==> src/rtl/hazard_pkg.sv <==
// Shared types for the pipeline hazard controller: forwarding selects,
// memory-wait FSM states and the load encoding of ResultSrcE.
package hazard_pkg;

  typedef enum logic [1:0] {
    FWD_RF  = 2'b00,
    FWD_WB  = 2'b01,
    FWD_MEM = 2'b10
  } fwd_sel_t;

  typedef enum logic {
    MEM_IDLE,
    MEM_WAIT
  } mem_state_t;

  localparam logic [1:0] RESULT_SRC_LOAD = 2'b01;

  // The Memory stage holds the younger value, so it wins over Writeback.
  function automatic fwd_sel_t fwd_select(input logic mem_hit, input logic wb_hit);
    if (mem_hit)     return FWD_MEM;
    else if (wb_hit) return FWD_WB;
    else             return FWD_RF;
  endfunction

endpackage

==> src/rtl/sat_counter.sv <==
// Event counter that sticks at all-ones instead of wrapping.
module sat_counter #(
  parameter int CNT_WIDTH = 32
) (
  input  logic                 clk_i,
  input  logic                 rst_i,
  input  logic                 en_i,
  output logic [CNT_WIDTH-1:0] count_o
);

  always_ff @(posedge clk_i) begin
    if (rst_i)
      count_o <= '0;
    else if (en_i && (count_o != '1))
      count_o <= count_o + CNT_WIDTH'(1);
  end

endmodule

==> src/rtl/hazard_ctrl.sv <==
// Hazard controller for the 5-stage core: forwarding, stall/flush generation,
// multi-cycle data-memory wait tracking and saturating perf counters.
module hazard_ctrl
  import hazard_pkg::*;
#(
  parameter int REGISTER_ADDRESS_WIDTH = 5,
  parameter int CNT_WIDTH              = 32,
  parameter int MEM_TIMEOUT            = 64
) (
  input  logic                              clk_i,
  input  logic                              rst_i,
  input  logic [REGISTER_ADDRESS_WIDTH-1:0] Rs1D_i,
  input  logic [REGISTER_ADDRESS_WIDTH-1:0] Rs2D_i,
  input  logic [REGISTER_ADDRESS_WIDTH-1:0] Rs1E_i,
  input  logic [REGISTER_ADDRESS_WIDTH-1:0] Rs2E_i,
  input  logic [REGISTER_ADDRESS_WIDTH-1:0] RdE_i,
  input  logic [1:0]                        ResultSrcE_i,
  input  logic                              PCSrcE_i,
  input  logic [REGISTER_ADDRESS_WIDTH-1:0] RdM_i,
  input  logic                              RegWriteM_i,
  input  logic                              MemReqM_i,
  input  logic                              MemReadyM_i,
  input  logic [REGISTER_ADDRESS_WIDTH-1:0] RdW_i,
  input  logic                              RegWriteW_i,
  output logic                              StallF_o,
  output logic                              StallD_o,
  output logic                              StallE_o,
  output logic                              StallM_o,
  output logic                              FlushD_o,
  output logic                              FlushE_o,
  output logic                              FlushW_o,
  output logic [1:0]                        ForwardAE_o,
  output logic [1:0]                        ForwardBE_o,
  output logic [CNT_WIDTH-1:0]              StallCycles_o,
  output logic [CNT_WIDTH-1:0]              FlushCount_o,
  output logic                              MemTimeout_o
);

  localparam int              WAIT_W   = $clog2(MEM_TIMEOUT + 1);
  localparam logic [WAIT_W-1:0] WAIT_MAX = WAIT_W'(MEM_TIMEOUT);

  logic mem_hit_a, wb_hit_a, mem_hit_b, wb_hit_b;
  logic lw_stall, mem_stall;

  assign mem_hit_a = RegWriteM_i && (RdM_i == Rs1E_i) && (RdM_i != '0);
  assign wb_hit_a  = RegWriteW_i && (RdW_i == Rs1E_i) && (RdW_i != '0);
  assign mem_hit_b = RegWriteM_i && (RdM_i == Rs2E_i) && (RdM_i != '0);
  assign wb_hit_b  = RegWriteW_i && (RdW_i == Rs2E_i) && (RdW_i != '0);

  assign ForwardAE_o = fwd_select(mem_hit_a, wb_hit_a);
  assign ForwardBE_o = fwd_select(mem_hit_b, wb_hit_b);

  assign lw_stall  = (ResultSrcE_i == RESULT_SRC_LOAD) && (RdE_i != '0) &&
                     ((Rs1D_i == RdE_i) || (Rs2D_i == RdE_i));
  assign mem_stall = MemReqM_i && !MemReadyM_i;

  // A memory wait freezes the whole front of the pipe; branch and load-use
  // hazards are simply ignored until the access completes.
  always_comb begin
    StallF_o = 1'b0;
    StallD_o = 1'b0;
    StallE_o = 1'b0;
    StallM_o = 1'b0;
    FlushD_o = 1'b0;
    FlushE_o = 1'b0;
    FlushW_o = 1'b0;
    if (mem_stall) begin
      StallF_o = 1'b1;
      StallD_o = 1'b1;
      StallE_o = 1'b1;
      StallM_o = 1'b1;
      FlushW_o = 1'b1;
    end else begin
      StallF_o = lw_stall && !PCSrcE_i;
      StallD_o = lw_stall && !PCSrcE_i;
      FlushD_o = PCSrcE_i;
      FlushE_o = PCSrcE_i || lw_stall;
    end
  end

  mem_state_t        state_q, state_d;
  logic [WAIT_W-1:0] wait_q, wait_d;
  logic              timeout_q, timeout_d;

  always_ff @(posedge clk_i) begin
    if (rst_i) begin
      state_q   <= MEM_IDLE;
      wait_q    <= '0;
      timeout_q <= 1'b0;
    end else begin
      state_q   <= state_d;
      wait_q    <= wait_d;
      timeout_q <= timeout_d;
    end
  end

  // The wait counter holds the number of stalled cycles already spent; once
  // it has saturated, any further stalled cycle trips the sticky timeout.
  always_comb begin
    state_d   = state_q;
    wait_d    = wait_q;
    timeout_d = timeout_q;
    case (state_q)
      MEM_IDLE: begin
        if (mem_stall) begin
          state_d = MEM_WAIT;
          wait_d  = WAIT_W'(1);
        end
      end
      MEM_WAIT: begin
        if (!MemReqM_i || MemReadyM_i) begin
          state_d = MEM_IDLE;
        end else if (wait_q == WAIT_MAX) begin
          timeout_d = 1'b1;
        end else begin
          wait_d = wait_q + WAIT_W'(1);
        end
      end
      default: state_d = MEM_IDLE;
    endcase
  end

  assign MemTimeout_o = timeout_q;

  sat_counter #(.CNT_WIDTH(CNT_WIDTH)) u_stall_cnt (
    .clk_i   (clk_i),
    .rst_i   (rst_i),
    .en_i    (StallF_o || StallD_o || StallE_o || StallM_o),
    .count_o (StallCycles_o)
  );

  sat_counter #(.CNT_WIDTH(CNT_WIDTH)) u_flush_cnt (
    .clk_i   (clk_i),
    .rst_i   (rst_i),
    .en_i    (PCSrcE_i && !mem_stall),
    .count_o (FlushCount_o)
  );

endmodule

==> config.mk <==
export PLATFORM = asap7
export DESIGN_NAME = hazard_ctrl
export DESIGN_NICKNAME = d
export VERILOG_FILES = /design/src/rtl/hazard_pkg.sv /design/src/rtl/sat_counter.sv /design/src/rtl/hazard_ctrl.sv
export SDC_FILE = /design/constraint.sdc
export NUM_CORES = 1
export LEC_CHECK = 0
export BUFFER_PORTS_ARGS = -buffer_cell BUFx2_ASAP7_75t_R
export CELL_PAD_IN_SITES_DETAIL_PLACEMENT = 1
export CELL_PAD_IN_SITES_GLOBAL_PLACEMENT = 1
export CORE_MARGIN = 0.5
export CORE_UTILIZATION = 47
export CORNER = BC
export CTS_BUF_LIST = BUFx4_ASAP7_75t_R BUFx8_ASAP7_75t_R
export DETAILED_ROUTE_END_ITERATION = 12
export PLACE_DENSITY = 0.91
export SETUP_SLACK_MARGIN = 10.0
export SLEW_MARGIN = 20
export SYNTH_ARGS = -nofsm -noshare
export SYNTH_HDL_FRONTEND = slang
export SYNTH_HIERARCHICAL = 1
export SYNTH_MINIMUM_KEEP_SIZE = 0
export SYNTH_SLANG_ARGS = --single-unit
==> constraint.sdc <==
# times in ps, capacitances in fF
create_clock -name clk_i -period 410 [get_ports clk_i]
set_input_delay 20.5 -clock clk_i [delete_from_list [all_inputs] [get_ports clk_i]]
set_output_delay 20.5 -clock clk_i [all_outputs]
set_load 1 [all_outputs]
* After elaboration in Yosys (flattened, before gate mapping) *
Cells that the tools add are included.

cells by class
  add/subtract/negate cells = 3
  equality and inequality tests = 13
  muxes and demuxes = 14
  bitwise logic cells = 2
  reductions and logical operators = 29

operator list
  cell                                                  number
  adder 32 x 1 -> 32 bit (second input constant)        2
  != test 32 bit (second input constant)                2
  equality test 5 bit                                   6
  two-way mux 7 bit                                     3
  logical AND 1 bit                                     15
  nonzero test 5 bit                                    3
  case mux 7 bit (2 select lines)                       1
  adder 7 x 1 -> 7 bit (second input constant)          1
  equality test 7 bit (second input constant)           1
  two-way mux 1 bit                                     7
  != test 2 bit (second input constant)                 3
  AND reduction 3 bit                                   2
  logical OR 1 bit                                      5
  zero test 1 bit                                       4
  two-way mux 2 bit                                     2
  equality test 2 x 1 -> 1 bit (second input constant)  1
  NOT 1 bit                                             2
  case mux 1 bit (2 select lines)                       1

word-level totals
  bits in registers = 73
  input port bits = 44
  output and inout port bits = 76

* Longest topological paths before layout *
  word-level depth = 8
  gate-level depth with buffers = 8

* Hierarchy *
Netlist, hierarchy kept.

by module, submodules not included
  module       times used  cells each  area each (um2)  sequential area each (um2)
  sat_counter  2           198         24.903           9.331
  hazard_ctrl  1           103         13.414           2.624

* Least setup slack after synthesis *
No wires, ideal clock.

  kind = in2reg
  start point = in RdE_i[2]
  end point = reg u_stall_cnt.count_o[20]
  arrival time = 220.5 ps
  setup slack = 179.4 ps
  cell stages on the path = 8
  cell sequence = XOR2x2 -> OR5x1 -> NAND2x1 -> AO21x1 -> AND5x1 -> OAI21x1 -> OR3x1 -> OA211x2

on the way
  cells in the longest elaborated chain, start to end = 8
  elaborated cells on any way between the ends = 11
  those cells by class = 2 x eq/ne; 1 x mux; 8 x reduce/logical

RTL lines
  element                                                           RTL line                              RTL
  start, declared                                                   hazard_ctrl.sv:16                     input logic [REGISTER_ADDRESS_WIDTH-1:0] RdE_i,
  equality test 5 bit / nonzero test 5 bit (equally long branches)  hazard_ctrl.sv:54, hazard_ctrl.sv:53
  logical OR 1 bit / logical AND 1 bit (equally long branches)      hazard_ctrl.sv:54, hazard_ctrl.sv:53
  logical AND 1 bit (*)                                             hazard_ctrl.sv:53                     assign lw_stall = (ResultSrcE_i == RESULT_SRC_LOAD) && (RdE_i != '0) &&
  logical AND 1 bit (*)                                             hazard_ctrl.sv:75                     StallD_o = lw_stall && !PCSrcE_i;
  two-way mux 1 bit (*)                                             hazard_ctrl.sv:67                     if (mem_stall) begin
  via StallD_o                                                      hazard_ctrl.sv:26                     output logic StallD_o,
  logical OR 1 bit (*) (2 in a row)                                 hazard_ctrl.sv:128                    .en_i (StallF_o || StallD_o || StallE_o || StallM_o),
  logical AND 1 bit (*)                                             sat_counter.sv:14                     else if (en_i && (count_o != '1))
  end signal, assigned                                              sat_counter.sv:15                     count_o <= count_o + CNT_WIDTH'(1);
  end, declared                                                     sat_counter.sv:8                      output logic [CNT_WIDTH-1:0] count_o

The timed path passes the listed nets; every way through them passes the cells marked *.
A chain may end at the register's enable or synchronous reset.

* Worst setup path after layout *
  start point = reg u_flush_cnt.count_o[0]
  end point = reg u_flush_cnt.count_o[15]

on the way
  cells in the longest elaborated chain, start to end = 2
  elaborated cells on any way between the ends = 3
  those cells by class = 1 x add/sub; 1 x eq/ne; 1 x reduce/logical

RTL lines
  element                                                                         RTL line
  start, declared                                                                 sat_counter.sv:8
  start signal, assigned                                                          sat_counter.sv:15
  parallel branches: the longest is 2 deep, another holds adder 32 x 1 -> 32 bit  n/a

Parallel ways; which one is timed is not known.

==> impl_metrics.env <==
export IMPL_maxSlewHeadroom_pct=53.6
export IMPL_globalplace_congestion=0.561
export IMPL_finalCritPeriodShare_pct=67.5
export IMPL_setup_viol=0
export IMPL_drc_errors=0
export IMPL_cts_tree="done"
export IMPL_worstMarginPinSlew_ps=148
export IMPL_async_flop_share_pct=0
export IMPL_synth_ff_type="DFFHQNx1"
export IMPL_area_growth_pct=17.7
export IMPL_routed_wl_um=1480
export IMPL_start_kind="flip-flop"
export IMPL_fin_crit_ps=277
export IMPL_postCtsHoldBufs=3
export IMPL_internal_power_mw=0.395
export IMPL_numCtsBuffers=9
export IMPL_regArea_um2=21.3
export IMPL_cp_required_ps=455
export IMPL_power_density_mw_per_mm2=6920
export IMPL_synth_area_leader_cell="DFFHQNx1"
export IMPL_grt_overflow=0
export IMPL_cpPeakStageDelay_ps=57
export IMPL_status="finished, final reports clean"
export IMPL_num_vias=5144
export IMPL_via_per_inst=7.36
export IMPL_crit_family="simple AND/OR/NAND/NOR gates"
export IMPL_cp_data_arrival_time_ps=321
export IMPL_synth_nets=543
export IMPL_leakagePower_nw=45.0
export IMPL_switching_share_pct=23.3
export IMPL_path_cells="OR4x1 -> OR4x2 -> OAI21x1 -> NOR2x1 -> OA211x2"
export IMPL_clock_latency_ps=47
export IMPL_grt_pass1_wl_um=2430
export IMPL_path_buf_inv=0
export IMPL_synth_area_um2=63.2
export IMPL_syn_avg_cell_area_um2=0.127
export IMPL_layout_nets=656
export IMPL_dr_wl_m4_um=112
export IMPL_clock_sinks=73
export IMPL_ys_types=33
export IMPL_maxCapViolCount=0
export IMPL_finalHoldViolCount=0
export IMPL_postRouteAntennaNets=0
export IMPL_finalSetupTns_ps=0
export IMPL_placed_cell_area_um2=72.6
export IMPL_yosysSeqAreaShare_pct=33.7
export IMPL_ir_drop_mv=2.55
export IMPL_core_um2=131
export IMPL_fillers=972
export IMPL_design_area_um2=74.4
export IMPL_drtPass1Iterations=4
export IMPL_ys_warn_count=34
export IMPL_dp_final_hpwl_um=1170
export IMPL_rows=42
export IMPL_cts_resized=0
export IMPL_drt_iter0_drc=98
export IMPL_postCtsSetupBuffers=0
export IMPL_wl_m3_um=748
export IMPL_io_buffers=119
export IMPL_power_frac_comb_pct=12.0
export IMPL_die_x_um=12.6
export IMPL_grt_util_all_layers_pct=11.7
export IMPL_rsz0062_at_grt="no"
export IMPL_r2r_slack_ps=133
export IMPL_cts_buffer_depth=2
export IMPL_diodes=0
export IMPL_ys_seq_elements=73
export IMPL_drive_gt1_share_pct=36.1
export IMPL_fin_cells=699
export IMPL_grt_pass1_vias=5067
export IMPL_multi_input_area_um2=36.5
export IMPL_yosysTopAreaCellShare_pct=33.7
export IMPL_grt_max_degree=37
export IMPL_power_switching_mw=0.120
export IMPL_fin_skew_ps=3.25
export IMPL_end_kind="flip-flop"
export IMPL_whs_ps=8.99
export IMPL_wl_m2_um=577
export IMPL_clk_pin_slew_ps=16
export IMPL_cp_slowest_cell="OAI21x1"
export IMPL_ys_top_cells_by_area="DFFHQNx1 34%, OR4x1 7.6%, INVx1 5.8%"
export IMPL_start_util_pct=48.2
export IMPL_final_util_pct=56.8
export IMPL_wl_per_cell_um=2.12
export IMPL_dieArea_um2=159
export IMPL_cp_max_fo=20
export IMPL_hold_path_class="in2reg"
export IMPL_power_share_sequential_pct=53.1
export IMPL_htreeDepth=3
export IMPL_syn_inst=499
export IMPL_dieHeight_um=12.6
export IMPL_p_clk_share_pct=34.9
export IMPL_drv_slew=0
export IMPL_max_freq_ghz=3.62
export IMPL_crit_type="reg2reg"
export IMPL_dp_cells=682
export IMPL_top_level_ports=120
export IMPL_root_buffer="BUFx4"
-- final timing paths --
kind | depth (start not counted) | endpoint | startpoint
max reg2reg | 5 | u_flush_cnt/count_o[15] | u_flush_cnt/count_o[0]
min | 4 | wait_q[2] | MemReadyM_i
max | 5 | u_flush_cnt/count_o[15] | u_flush_cnt/count_o[0]
min reg2reg | 1 | u_stall_cnt/count_o[31] | u_stall_cnt/count_o[31]
-- registers in the layout (all words and copies together), names as in the netlist --
register             cells
u_flush_cnt/count_o     32
u_stall_cnt/count_o     32
wait_q                   7
MemTimeout_o             1
state_q                  1
-- placed cells by master, fill, tap and decap left out, drive strengths merged --
cell | Yosys | routed
OA21 | 6 | 6
AOI221 | 10 | 10
NAND3 | 2 | 2
OR2 | 12 | 12
AND2 | 10 | 10
OR3 | 31 | 31
AND5 | 4 | 4
INV | 85 | 85
NOR3 | 6 | 6
XNOR2 | 22 | 22
OR4 | 49 | 49
BUF | 20 | 136
OA211 | 16 | 16
AOI211 | 14 | 14
AO21 | 21 | 21
OR5 | 17 | 17
NOR2 | 17 | 17
AND4 | 14 | 14
DFFHQN | 73 | 73
OAI21 | 18 | 18
AND3 | 26 | 26
AOI21 | 5 | 5
NAND2 | 9 | 9
XOR2 | 12 | 12
-- metal layers --
metal / part of all wire, % / global-route usage (%) / vias up
M6: 0 / 0 / 0
M4: 7.6 / 3.35 / 64
M2: 39 / 25.2 / 2751
M1: - / - / 2013
M5: 2.8 / 3.59 / 0
M7: 0 / 0 / -
M3: 51 / 24.4 / 316
-- Yosys cell counts (all sizes together), types with 16 or more instances --
cell type,n
AND3,26
AO21,21
BUF,20
DFFHQN,73
INV,85
NOR2,17
OA211,16
OAI21,18
OR3,31
OR4,49
OR5,17
XNOR2,22
-- through the flow --
stage               setup WS (ps)  total power, mW
finish                        133            0.515
global route                  125            0.528
CTS                           136            0.517
detailed placement            131            0.344
global placement              138            0.343
floorplan                     179            0.327
-- power by group through the flow --
stage               logic, mW  clock network [mW]  registers (mW)
floorplan              0.0464                   0           0.281
global placement       0.0601                   0           0.283
detailed placement     0.0613                   0           0.283
CTS                    0.0620               0.181           0.274
global route           0.0643               0.190           0.273
finish                 0.0619               0.180           0.274
-- worst min-delay path: cells and delay by family --
kind          cells  cell delay (ps)
buf+inv           1               13
simple gates      3               32
-- layout make-up --
cell class,instances,area share (%)
multi-input combinational,321,49.0
sequential,73,28.6
timing repair buffer,122,11.9
inverter,85,5.01
tap,84,3.29
clock buffer,14,2.12
-- cells by family after synthesis --
family / count (synthesis) / share of synthesized area, %
and+or+nand+nor: 197 / 30.9
buffers and inverters: 105 / 8.60
AOI/OAI and AO/OA: 90 / 18.2
DFF: 73 / 33.7
xor gates and xnor gates: 34 / 8.63
No activity file was read; power rests on OpenSTA's default activity.
